## config.mk

```make
export PLATFORM = asap7
export DESIGN_NAME = buffer_pop_streamer
export DESIGN_NICKNAME = d
export VERILOG_FILES = /design/src/rtl/buffer_pop_streamer.sv
export SDC_FILE = /design/constraint.sdc
export NUM_CORES = 1
export LEC_CHECK = 0
export BUFFER_PORTS_ARGS = -buffer_cell BUFx2_ASAP7_75t_R
export CAP_MARGIN = 20
export CORE_UTILIZATION = 49
export CORNER = BC
export CTS_BUF_LIST = BUFx16f_ASAP7_75t_R
export DETAILED_ROUTE_END_ITERATION = 6
export GPL_TIMING_DRIVEN = 0
export PLACE_DENSITY = 0.77
export SLEW_MARGIN = 25
export SYNTH_ARGS = -nofsm -noshare
export SYNTH_HDL_FRONTEND = slang
export SYNTH_SLANG_ARGS = --single-unit
```

## constraint.sdc

```tcl
# times in ps, capacitances in fF
create_clock -name clk -period 128 [get_ports clk]
set_input_delay 19.2 -clock clk [delete_from_list [all_inputs] [get_ports clk]]
set_output_delay 19.2 -clock clk [all_outputs]
set_load 0.5 [all_outputs]
```

## src/rtl/buffer_pop_streamer.sv

```systemverilog
// Drain stage for the push/pop buffer: issues pops, captures data_out into a 2-entry skid and
// re-emits it as a valid/ready stream framed into BURST_LEN-beat bursts. STREAMER_PARITY_EN adds m_parity.
module buffer_pop_streamer #(
  parameter int unsigned DATA_WIDTH = 8,
  parameter int unsigned BURST_LEN  = 4
) (
  input  logic                  clk,
  input  logic                  rst_n,
  input  logic                  start,
  input  logic                  stop,
  input  logic                  buf_is_empty,
  input  logic                  buf_push,
  input  logic                  buf_err,
  input  logic [DATA_WIDTH-1:0] buf_data_out,
  output logic                  buf_pop_en,
  output logic                  buf_pop,
  output logic                  m_valid,
  input  logic                  m_ready,
  output logic [DATA_WIDTH-1:0] m_data,
  output logic                  m_last,
  output logic                  busy,
  output logic                  err_seen
`ifdef STREAMER_PARITY_EN
  ,
  output logic                  m_parity
`endif
);

  localparam int unsigned BeatW = (BURST_LEN > 1) ? $clog2(BURST_LEN) : 1;
  localparam logic [BeatW-1:0] LastBeat = BeatW'(BURST_LEN - 1);

  typedef enum logic [1:0] {StIdle, StStream, StFlush} state_e;

  state_e state_q, state_d;

  logic                  inflight_q;
  logic [1:0]            count_q;
  logic                  rd_ptr_q;
  logic                  wr_ptr_q;
  logic [DATA_WIDTH-1:0] mem_q [2];
  logic [BeatW-1:0]      beat_q;
  logic                  err_seen_q;

  logic       skid_wr;
  logic       skid_rd;
  logic       pop;
  logic [1:0] occupancy;

  assign skid_wr = inflight_q;
  assign skid_rd = m_valid & m_ready;

  // A head word leaving this cycle frees its slot for the word a pop issued now lands in two
  // cycles later, which is what keeps back-to-back pops at one word per cycle.
  assign occupancy = count_q - {1'b0, skid_rd} + {1'b0, inflight_q};

  assign pop = (state_q == StStream) & ~buf_is_empty & ~buf_push & ~buf_err &
               (occupancy < 2'd2);

  // State register
  always_ff @(posedge clk) begin
    if (!rst_n) begin
      state_q <= StIdle;
    end else begin
      state_q <= state_d;
    end
  end

  // Next-state logic; stop takes priority over start
  always_comb begin
    state_d = state_q;
    case (state_q)
      StIdle: begin
        if (start && !stop) begin
          state_d = StStream;
        end
      end
      StStream: begin
        if (stop || buf_err) begin
          state_d = StFlush;
        end
      end
      StFlush: begin
        if (!inflight_q && (count_q == 2'd0)) begin
          state_d = StIdle;
        end
      end
      default: state_d = StIdle;
    endcase
  end

  // FSM outputs
  always_comb begin
    busy       = (state_q != StIdle);
    buf_pop    = pop;
    buf_pop_en = pop;
  end

  // Skid control, beat counter and sticky error
  always_ff @(posedge clk) begin
    if (!rst_n) begin
      inflight_q <= 1'b0;
      count_q    <= 2'd0;
      rd_ptr_q   <= 1'b0;
      wr_ptr_q   <= 1'b0;
      beat_q     <= '0;
      err_seen_q <= 1'b0;
    end else begin
      inflight_q <= pop;
      count_q    <= count_q + {1'b0, skid_wr} - {1'b0, skid_rd};
      if (skid_wr) begin
        wr_ptr_q <= ~wr_ptr_q;
      end
      if (skid_rd) begin
        rd_ptr_q <= ~rd_ptr_q;
        beat_q   <= (beat_q == LastBeat) ? '0 : beat_q + BeatW'(1);
      end
      if (buf_err) begin
        err_seen_q <= 1'b1;
      end
    end
  end

  // Storage needs no reset: entries are only observed while counted as occupied
  always_ff @(posedge clk) begin
    if (skid_wr) begin
      mem_q[wr_ptr_q] <= buf_data_out;
    end
  end

  assign m_valid  = (count_q != 2'd0);
  assign m_data   = m_valid ? mem_q[rd_ptr_q] : '0;
  assign m_last   = m_valid & (beat_q == LastBeat);
  assign err_seen = err_seen_q;

`ifdef STREAMER_PARITY_EN
  logic par_q [2];

  always_ff @(posedge clk) begin
    if (skid_wr) begin
      par_q[wr_ptr_q] <= ^buf_data_out;
    end
  end

  assign m_parity = m_valid & par_q[rd_ptr_q];
`endif

endmodule

```

# After elaboration in Yosys (flattened, before gate mapping)

Memory sizes are Yosys's and may differ from the RTL's. A register that Yosys moved wholly into a read port is not among the register bits.
Cells that the tools add are included.

Add/subtract/negate cells: 5
$lt $le $gt $ge: 1
Equality and inequality tests: 6
Muxes and demuxes: 10
Bitwise logic cells: 11
Reduce and logical (&&, ||, !) cells: 10

Operator list:

| cell                | number |
|---|---|
| $mux 2              | 4 |
| $mux 8              | 1 |
| $and 1x1->1         | 6 |
| $pmux 2 s3          | 1 |
| $not 1->1           | 5 |
| $add 2x1->2         | 2 |
| $eq 2x2->1 const B  | 2 |
| $logic_not 2->1     | 2 |
| $mux 1              | 4 |
| $ne 2x2->1 const B  | 2 |
| $reduce_bool 2->1   | 2 |
| $sub 2x1->2         | 2 |
| $reduce_and 3->1    | 1 |
| $add 2x1->2 const B | 1 |
| $eq 2x1->1 const B  | 1 |
| $logic_and 1x1->1   | 2 |
| $logic_not 1->1     | 2 |
| $lt 2x2->1 const B  | 1 |
| $ne 2x1->1 const B  | 1 |
| $logic_or 1x1->1    | 1 |

Flip-flop bits (word level): 10
Memory bits (writable): 16
Bits of input ports: 16
Output and inout bits: 14
Logic and storage cells: 51
Memories: 1

Memory list:

| name  | words | bits a word | rd ports | clocked after Yosys merged registers in | wr ports | line | source |
|---|---|---|---|---|---|---|---|
| mem_q | 2     | 8           | 1        | 1                                       | 1        | 40   | `logic [DATA_WIDTH-1:0] mem_q [2];` |

# Longest topological paths before layout

Gate-level depths: netlist of run 1.

Word-level depth: 6
Gate-level depth with buffers: 6
Gate-level depth less buffers: 4

# Worst setup path after synthesis of run 1

Ideal clock, no wire load.

Path kind: reg2out
From: register count_q[1]
To: output buf_pop_en
Arrival: 127.8 ps
Data required time: 108.8 ps
Path slack: -19.0 ps
Cell stages (with the launch flop): 5
Path buffers: 1
Cell sequence: DFFHQNx1 > OR4x1 > OA211x2 > NOR2x2 > BUFx2

Longest elaborated chain between the ends: 6

RTL lines:

| element                | line | source |
|---|---|---|
| from (decl)            | 37   | `logic [1:0] count_q;` |
| from (signal assigned) | 109  | `count_q <= count_q + {1'b0, skid_wr} - {1'b0, skid_rd};` |
| $reduce_bool 2->1      | 130  | `assign m_valid = (count_q != 2'd0);` |
| $and 1x1->1            | 50   | `assign skid_rd = m_valid & m_ready;` |
| $sub 2x1->2 *          | 54   | `assign occupancy = count_q - {1'b0, skid_rd} + {1'b0, inflight_q};` |
| $add 2x1->2 *          | 54   |  |
| $lt 2x2->1 *           | 57   | `(occupancy < 2'd2);` |
| $and 1x1->1 *          | 56   | `assign pop = (state_q == StStream) & ~buf_is_empty & ~buf_push & ~buf_err &` |
| to (decl)              | 15   | `output logic buf_pop_en,` |

Every way passes the cells marked *; elsewhere a longest branch is shown, timed or not.

# Final worst setup path of run 1

Ends and elaborated chain as after synthesis.

==> results of run 1 <==
cells by family (layout without fill, tap and decap cells):
| logic type | count (synthesis) | after routing | synth area share [%] |
|---|---|---|---|
| flip-flops | 27 | 27 | 44.3 |
| buffers and inverters | 25 | 70 | 8.70 |
| AO/OA/AOI/OAI | 35 | 35 | 20.0 |
| XOR/XNOR | 3 | 3 | 2.71 |
| AND/OR/NAND/NOR | 46 | 46 | 24.3 |
per-layer routing:
layer	up-vias	routed length, um	global-route usage [%]
M1	531	-	-
M2	679	123	13.7
M3	52	166	13.6
M4	25	22	1.95
M5	0	20	3.64
M6	0	0	0
M7	-	0	0
repair_timing:
action                                 CTS  global route
hold buffers                             0             0
pin swaps                                3             3
cloned                                   3             0
setup buffers                           10             3
endpoints found under the hold margin    0             0
setup endpoints to repair               35            38
resized for setup                       16            18
stage by stage:
step,setup slack (ps),setup TNS [ps],instance area (um2),util [%]
5_1_grt,-61.8,-900,25.1,70.6
2_1_floorplan,-18.6,-89.0,17.9,-
3_3_place_gp,-32.8,-465,21.2,59.7
6_report,-58.3,-731,25.1,70.6
3_5_place_dp,-35.2,-490,21.2,59.7
4_1_cts,-63.0,-857,24.3,68.3
state kept, by name (all words and copies together) (netlist names), named ones only:
| signal | cells |
|---|---|
| state_q | 2 |
| count_q | 2 |
| wr_ptr_q | 1 |
| rd_ptr_q | 1 |
| mem_q | 16 |
| err_seen | 1 |
| beat_q | 2 |
| inflight_q | 1 |
how the worst max path moves through the flow:
stage,start,slack [ps],end,depth (start not counted)
3_5_place_dp,count_q[1]$_SDFF_PN0_,-35,buf_pop_en,5
4_1_cts,inflight_q$_SDFF_PN0_,-63,buf_pop_en,6
5_1_grt,count_q[1]$_SDFF_PN0_,-62,buf_pop_en,5
3_3_place_gp,count_q[1]$_SDFF_PN0_,-33,buf_pop_en,5
2_1_floorplan,count_q[1]$_SDFF_PN0_,-19,buf_pop_en,4
6_report,count_q[1]$_SDFF_PN0_,-58,buf_pop_en,5
synth_stat cells, drive strengths merged (2+ instances only):
| library cell | count | area share, % |
|---|---|---|
| NAND2 | 12 | 5.9 |
| OA21 | 5 | 2.9 |
| XNOR2 | 2 | 1.8 |
| BUF | 9 | 4.7 |
| NOR2 | 19 | 9.7 |
| OR2 | 2 | 1.1 |
| INV | 16 | 4.0 |
| AND2 | 7 | 4.1 |
| DFFHQN | 27 | 44 |
| AO21 | 16 | 7.9 |
| OA211 | 12 | 7.9 |
area by class of cell:
type | instances | area [um2] | share of cell area (%)
flip-flops and latches | 27 | 7.92 | 31.5
multi-input cells | 84 | 9.21 | 36.7
well taps | 44 | 1.28 | 5.10
repair buffers | 42 | 3.79 | 15.1
plain buffers | 8 | 0.889 | 3.54
clock buffers | 4 | 1.28 | 5.10
inverters | 16 | 0.758 | 3.02
power groups by stage:
stage / combinational (mW) / clock (mW) / sequential [mW]
2_1_floorplan: 0.0415 / 0 / 0.365
3_3_place_gp: 0.0573 / 0 / 0.365
3_5_place_dp: 0.0581 / 0 / 0.365
4_1_cts: 0.0608 / 0.410 / 0.358
5_1_grt: 0.0684 / 0.418 / 0.362
6_report: 0.0654 / 0.406 / 0.362
worst reg2reg max path, delay by kind of cell (launching register included):
family / cells / stage delay [ps]
compound gates: 1 / 30
buf+inv: 1 / 14
flops: 1 / 47
simple gates: 3 / 50
==> results_dict.tcl, run 1 <==
set metrics [dict create \
    crit_path_end_kind "output port" \
    floorplan.initialDensity_pct 49.9 \
    seq_power_share_pct 43.4 \
    layout-drive-gt1-share_pct 56.4 \
    maxCapViolations 0 \
    worst_path_dominant_cell_family "flip-flops" \
    path_cells "OR4x1 > OA211x2 > NOR2x2 > BUFx3 > BUFx3" \
    p_sw_mw 0.162 \
    timing.hold.ws_ps 4.17 \
    cp_common_cell "BUFx3" \
    cts_tree "done" \
    stdcell_count 225 \
    report.final.slew_viol_count 0 \
    synth.cell_area_um2 17.8 \
    slowest_stage "DFFHQNx2" \
    powerDensity_mw_per_mm2 33100 \
    clockBufferDepth 2 \
    hold_viol 0 \
    numCtsBuffers 3 \
    slew_headroom_pct 87.4 \
    layout_commonest_cell "BUFx2" \
    ir_drop_v 0.0121 \
    async_flop_share_pct 0 \
    synth_nets 152 \
    clockRootBuffer "BUFx16f" \
    max_stage_delay_ps 47 \
    crit_path_start_kind "register" \
    syn_area_per_cell_um2 0.131 \
    cts_num_sinks 27 \
    grt_overflow_total 0 \
    yosys_warnings 1 \
    fin_nets 198 \
    hp-class "input port to register" \
    num_antenna_cells 0 \
    clkPwrFrac_pct 48.7 \
    dp_cells 208 \
    synthFlopType "DFFHQNx1" \
    worstReg2RegEnd "inflight_q$_SDFF_PN0_" \
    gp_congestion 0.484 \
    cp_max_fo 4 \
    die_w_um 8.02 \
    p_total_mw 0.832 \
    drtIter0Drc 11 \
    final_cell_mix "BUFx2 (29), DFFHQNx1 (24), AO21x1 (16)" \
    hold-path-cell-count 2 \
    period_needed_ps 186 \
    worstReg2RegStart "count_q[1]$_SDFF_PN0_" \
    coreArea_um2 35.6 \
    switching_share_pct 19.4 \
    finClkSkew_ps 1.38 \
    grt_setup_unrepaired "yes" \
    outcome "finished with violations" \
    period_share_pct 146 \
    path_clk_slew_ps 10 \
    min-delay-start "buf_data_out[3]" \
    clock.fmax_mhz 5370 \
    setup_viol 35 \
    intPower_mw 0.671 \
    ys_seq_area_share_pct 44.3 \
    grt_pass1_wl_um 564 \
    ys_ff_latch 27 \
    crit_type "register to output port" \
    hold_end "mem_q[0][3]$_DFFE_PP_" \
    io_pins 30 \
    totalWireLength_um 332 \
    critical_path_required_ps 109 \
    std_cell_rows 22 \
    clock_latency_ps 29 \
    synth_cells 136 \
    vias_per_cell 5.72 \
    drcViolationCount 0 \
    drt_pass1_iterations 3 \
    p_leak_nw 19.0 \
    grt_max_degree 17 \
    place.detailed.hpwl_um 221 \
    die-area_um2 64.3 \
    syn2layout_area_growth_pct 41.5 \
    wl_per_cell_um 1.48 \
    fillers 168 \
    synthDistinctLibCells 26 \
    setup_ws_ps -58.3 \
    io_buffers 28 \
    ff2ff_path_depth 5 \
    reg2reg_slack_ps -20 \
    vias 1287 \
    violations "negative setup slack" \
    worstMarginPinSlew_ps 40.2 \
    comb_power_share_pct 7.9 \
    drtAntennaViolNets 0 \
    die_height_um 8.02 \
    first_global_vias 1352 \
    track_usage_pct 6.72 \
    critPathArrivalTime_ps 167 \
    htreeDepth 1 \
    worstPathBufferInverterCount 2 \
]
Power figures use the tool's default switching activity.
==> inputs of run 2 (changes only) <==
--- a/config.mk
+++ b/config.mk
@@ -7,12 +7,13 @@
 export LEC_CHECK = 0
 export BUFFER_PORTS_ARGS = -buffer_cell BUFx2_ASAP7_75t_R
 export CAP_MARGIN = 20
-export CORE_UTILIZATION = 49
+export CORE_UTILIZATION = 50
 export CORNER = BC
 export CTS_BUF_LIST = BUFx16f_ASAP7_75t_R
 export DETAILED_ROUTE_END_ITERATION = 6
+export GPL_ROUTABILITY_DRIVEN = 0
 export GPL_TIMING_DRIVEN = 0
-export PLACE_DENSITY = 0.77
+export PLACE_DENSITY = 0.85
 export SLEW_MARGIN = 25
 export SYNTH_ARGS = -nofsm -noshare
 export SYNTH_HDL_FRONTEND = slang
==> constraint.sdc (replaced) <==
# times in ps, capacitances in fF
create_clock -name clk -period 200 [get_ports clk]
set_input_delay 30 -clock clk [delete_from_list [all_inputs] [get_ports clk]]
set_output_delay 30 -clock clk [all_outputs]
set_load 0.5 [all_outputs]
==> run 2 against run 1 <==
Net effect: the flow now finishes without violations; final area decreased by 9.3%; critical path depth stayed put; sequential share of layout area up 3.1 points.
==> results_dict.tcl, run 2 (same netlist as run 1, synthesis figures left out) <==
set metrics [dict create \
    drtIter0Drc 18 \
    clock.fmax_mhz 5040 \
    floorplan.initialDensity_pct 53.2 \
    clock_latency_ps 29 \
    cts_tree "done" \
    grt_overflow_total 0 \
    clockBufferDepth 2 \
    die_w_um 7.96 \
    vias 1229 \
    slew_headroom_pct 79.3 \
    largest_reg_flops 16 \
    finClkSkew_ps 1.18 \
    place.detailed.hpwl_um 229 \
    timing.hold.ws_ps 14.8 \
    stdcell_count 214 \
    path_clk_slew_ps 10 \
    io_pins 30 \
    grt_setup_unrepaired "yes" \
    vias_per_cell 5.74 \
    max_stage_delay_ps 46 \
    grt_max_degree 17 \
    critical_path_required_ps 170 \
    track_usage_pct 7.35 \
    clockRootBuffer "BUFx16f" \
    place_worst_setup_slack_ps 24.6 \
    dp_cells 206 \
    maxCapViolations 0 \
    drtAntennaViolNets 0 \
    coreArea_um2 33.4 \
    io_buffers 28 \
    crit_path_start "count_q[1]$_SDFF_PN0_" \
    drcViolationCount 0 \
    cts_num_sinks 27 \
    postCtsHoldBufs 0 \
    numCtsBuffers 3 \
    worstReg2RegStart "inflight_q$_SDFF_PN0_" \
    crit_path_start_kind "register" \
    num_antenna_cells 0 \
    layout_commonest_cell "BUFx2" \
    worstMarginPinSlew_ps 66.4 \
    powerDensity_mw_per_mm2 23100 \
    path_cells "OR4x1 > OA211x2 > NOR2x2 > BUFx3 > BUFx3" \
    grt_pass1_wl_um 566 \
    setup_viol 0 \
    report.final.slew_viol_count 0 \
    syn2layout_area_growth_pct 28.3 \
    regMostFlops "mem_q" \
    critPathArrivalTime_ps 168 \
    setup_ws_ps 1.61 \
    hold_end "mem_q[1][0]$_DFFE_PP_" \
    period_share_pct 99.2 \
    first_global_vias 1321 \
    std_cell_rows 21 \
    totalWireLength_um 341 \
    drt_pass1_iterations 3 \
    die-area_um2 63.3 \
    hold-path-cell-count 2 \
    outcome "finished clean" \
    worst_path_dominant_cell_family "flip-flops" \
    hold_viol 0 \
    die_height_um 7.96 \
    cp_max_fo 4 \
    slowest_stage "DFFHQNx2" \
    htreeDepth 1 \
    final_cell_mix "BUFx2 (29), DFFHQNx1 (26), NOR2x1 (18)" \
    fin_nets 189 \
    ff2ff_path_depth 8 \
    worstPathBufferInverterCount 2 \
    cp_common_cell "BUFx3" \
    ir_drop_v 0.0162 \
    layout-drive-gt1-share_pct 44.8 \
    p_leak_nw 16.1 \
    worstReg2RegEnd "mem_q[0][7]$_DFFE_PP_" \
    reg2reg_slack_ps 35 \
    wl_per_cell_um 1.59 \
    crit_path_end_kind "output port" \
    finalSetupTns_ps 0 \
    period_needed_ps 198 \
    crit_type "register to output port" \
    hp-class "input port to register" \
    min-delay-start "buf_data_out[0]" \
]
[run 2: cell types whose count changed in the layout (fill, tap and decap cells not counted), sizes merged]
cell / change
BUF: -9
[run 2: worst register-to-register path: stages, from the launching register on]
cell and delay, ps:
DFFHQNx1 37, BUFx6f 15, BUFx6f 12, BUFx3 15, INVx2 11, AND2x4 23
BUFx3 23, NOR2x1 10, AO21x1 17
[run 2: worst max path at each step]
stage                 end  cells past startpoint
4_1_cts        buf_pop_en                      5
5_1_grt         m_data[1]                      4
2_1_floorplan  buf_pop_en                      4
3_5_place_dp   buf_pop_en                      5
6_report       buf_pop_en                      5
3_3_place_gp   buf_pop_en                      5
[run 2: what timing repair did]
item,in CTS,in global routing
resized for setup,1,2
hold endpoints to repair,0,0
endpoints found under the setup margin,6,10
pin swaps,3,1
setup buffers,5,1
[run 2: power by group]
part | total (mW) | switching, mW | internal [mW]
Sequential | 0.228 | 0.00848 | 0.220
Combinational | 0.0381 | 0.0148 | 0.0233
Clock | 0.260 | 0.0774 | 0.182
Total | 0.526 | 0.101 | 0.425
[run 2: cell type report]
cell class / count / area, um2
flip-flops and latches: 27 / 7.89
repair buffers: 34 / 2.64
plain buffers: 7 / 0.700
inverters: 16 / 0.714
fillers: 169 / 10.6
clock buffers: 4 / 1.28
multi-input cells: 84 / 8.34
well taps: 42 / 1.22
[run 2: layer usage]
metal	share of wire (%)	GRT usage (%)	wire [um]	vias up
M1	-	-	-	513
M2	34	14.3	116	630
M3	51	15.9	175	59
M4	7.0	2.05	24	27
M5	7.0	3.54	24	0
M6	0	0	0	0
M7	0	0	0	-
[run 2: metrics by stage]
stage	area, um2	total power [mW]	util (%)
final	22.8	0.526	68.3
after global routing	22.8	0.535	68.3
after CTS	22.8	0.527	68.4
after detailed placement	21.0	0.271	63.0
after global placement	21.0	0.270	63.0
after floorplan	17.8	0.260	-
==> inputs of run 3 (changes only) <==
--- a/config.mk
+++ b/config.mk
@@ -5,7 +5,7 @@
 export SDC_FILE = /design/constraint.sdc
 export NUM_CORES = 1
 export LEC_CHECK = 0
-export BUFFER_PORTS_ARGS = -buffer_cell BUFx2_ASAP7_75t_R
+export BUFFER_PORTS_ARGS = -buffer_cell BUFx3_ASAP7_75t_R
 export CAP_MARGIN = 20
 export CORE_UTILIZATION = 50
 export CORNER = BC
==> run 3 against run 2 <==
Net effect: non-clock buffer count stayed put; critical path type unchanged; count of clock-buffer cells in the layout shrank 1; critical path depth unchanged; final area is 0.45% higher; sequential share of layout area is 0.091 points lower; combinational power increased by 6.8%; total power shrank 8.9%; setup slack improved by 3.3 ps; worst hold slack lost 0.76 ps.
==> results_dict.tcl, run 3 (same netlist as run 1, synthesis figures left out) <==
set metrics [dict create \
    totalWireLength_um 316 \
    clockRootBuffer "BUFx16f" \
    crit_path_end_kind "output port" \
    cts_num_sinks 27 \
    clockBufferDepth 2 \
    max_stage_delay_ps 35 \
    layout-drive-gt1-share_pct 44.8 \
    worstMarginPinSlew_ps 49.5 \
    finalSetupTns_ps 0 \
    die_height_um 7.96 \
    crit_path_start_kind "register" \
    drt_pass1_iterations 2 \
    worst_path_dominant_cell_family "buffers and inverters" \
    std_cell_rows 21 \
    vias 1256 \
    worstPathBufferInverterCount 3 \
    first_global_vias 1307 \
    report.final.slew_viol_count 0 \
    die_w_um 7.96 \
    grt_setup_unrepaired "no" \
    grt_max_degree 15 \
    setup_viol 0 \
    drcViolationCount 0 \
    period_needed_ps 195 \
    layout_commonest_cell "BUFx3" \
    slew_headroom_pct 84.5 \
    drtIter0Drc 45 \
    clock.fmax_mhz 5130 \
    cts_tree "done" \
    path_cells "BUFx2 > BUFx2 > NAND2x1 > OA211x2 > BUFx3" \
    clock_latency_ps 29 \
    powerDensity_mw_per_mm2 20900 \
    finClkSkew_ps 1.43 \
    floorplan.initialDensity_pct 53.2 \
    maxCapViolations 0 \
    die-area_um2 63.3 \
    final_cell_mix "BUFx3 (34), DFFHQNx1 (25), NOR2x1 (18)" \
    syn2layout_area_growth_pct 28.9 \
    numCtsBuffers 3 \
    cp_max_fo 10 \
    wl_per_cell_um 1.48 \
    critPathArrivalTime_ps 165 \
    io_buffers 28 \
    period_share_pct 97.5 \
    drtAntennaViolNets 0 \
    regMostFlops "mem_q" \
    htreeDepth 1 \
    critical_path_required_ps 170 \
    ir_drop_v 0.0147 \
    p_leak_nw 16.6 \
    slowest_stage "DFFHQNx1" \
    cp_common_cell "BUFx2" \
    largest_reg_flops 16 \
    fin_nets 189 \
    track_usage_pct 6.79 \
    path_clk_slew_ps 10 \
    final_util_pct 68.6 \
    io_pins 30 \
    p_total_mw 0.479 \
    crit_type "register to output port" \
    grt_overflow_total 0 \
    num_antenna_cells 0 \
    vias_per_cell 5.87 \
    coreArea_um2 33.4 \
    hold_viol 0 \
    outcome "finished clean" \
    grt_pass1_wl_um 519 \
    place.detailed.hpwl_um 235 \
    hp-class "input port to register" \
]
-- run 3: final timing paths --
check	from	end	slack, ps	cells after the start
hold / removal	buf_data_out[2]	mem_q[1][2]$_DFFE_PP_	14	2
setup / recovery	register	m_data[1]	5	5
hold reg to reg	state_q[1]$_SDFFE_PN0P_	state_q[0]$_SDFFE_PN0P_	45	1
setup reg to reg	inflight_q$_SDFF_PN0_	mem_q[0][7]$_DFFE_PP_	36	8
-- run 3: where the power goes --
part / switching, mW / internal [mW] / leakage (nW)
sequential: 0.00842 / 0.220 / 4.51
clock: 0.0713 / 0.138 / 0.995
combinational: 0.0149 / 0.0258 / 11.1
-- run 3: layout make-up --
| type | instances | area (um2) |
|---|---|---|
| buffer | 8 | 0.758 |
| clock inverter | 1 | 0.0437 |
| clock buffer | 3 | 0.962 |
| tap | 42 | 1.22 |
| timing repair buffer | 33 | 2.95 |
| inverter | 16 | 0.714 |
| fill | 173 | 10.5 |
| multi-input combinational | 84 | 8.34 |
| sequential | 27 | 7.90 |
-- run 3: worst register-to-register path, stage by stage, from the launching register on --
cell and delay (ps):
DFFHQNx1 37, BUFx6f 15, BUFx6f 12, BUFx3 15, INVx2 10, AND2x4 22, BUFx3 23, NOR2x1 10
AO21x1 17
-- run 3: through the flow --
step,setup WS (ps),cell area [um2],hold slack (ps),cells
3_3_place_gp,28.2,21.4,43.1,206
3_5_place_dp,26.2,21.4,44.4,206
4_1_cts,4.97,22.9,14.5,214
6_report,4.96,22.9,14.0,214
2_1_floorplan,42.2,17.8,33.6,136
5_1_grt,0.185,22.9,13.7,214
-- run 3: repair_timing --
| action | 4_1_cts | 5_1_grt |
|---|---|---|
| gates resized for setup | 2 | 0 |
| hold buffers | 0 | 0 |
| setup endpoints to repair | 1 | 0 |
| setup buffers | 5 | 0 |
-- run 3: per-layer routing --
metal / part of all wire (%) / global-route usage, % / routed length [um] / up-vias
M2: 33 / 12.0 / 105 / 639
M6: 0 / 0 / 0 / 0
M1: - / - / - / 513
M7: 0 / 0 / 0 / -
M4: 8.2 / 2.32 / 26 / 25
M5: 7.9 / 3.90 / 25 / 0
M3: 50 / 14.9 / 159 / 79
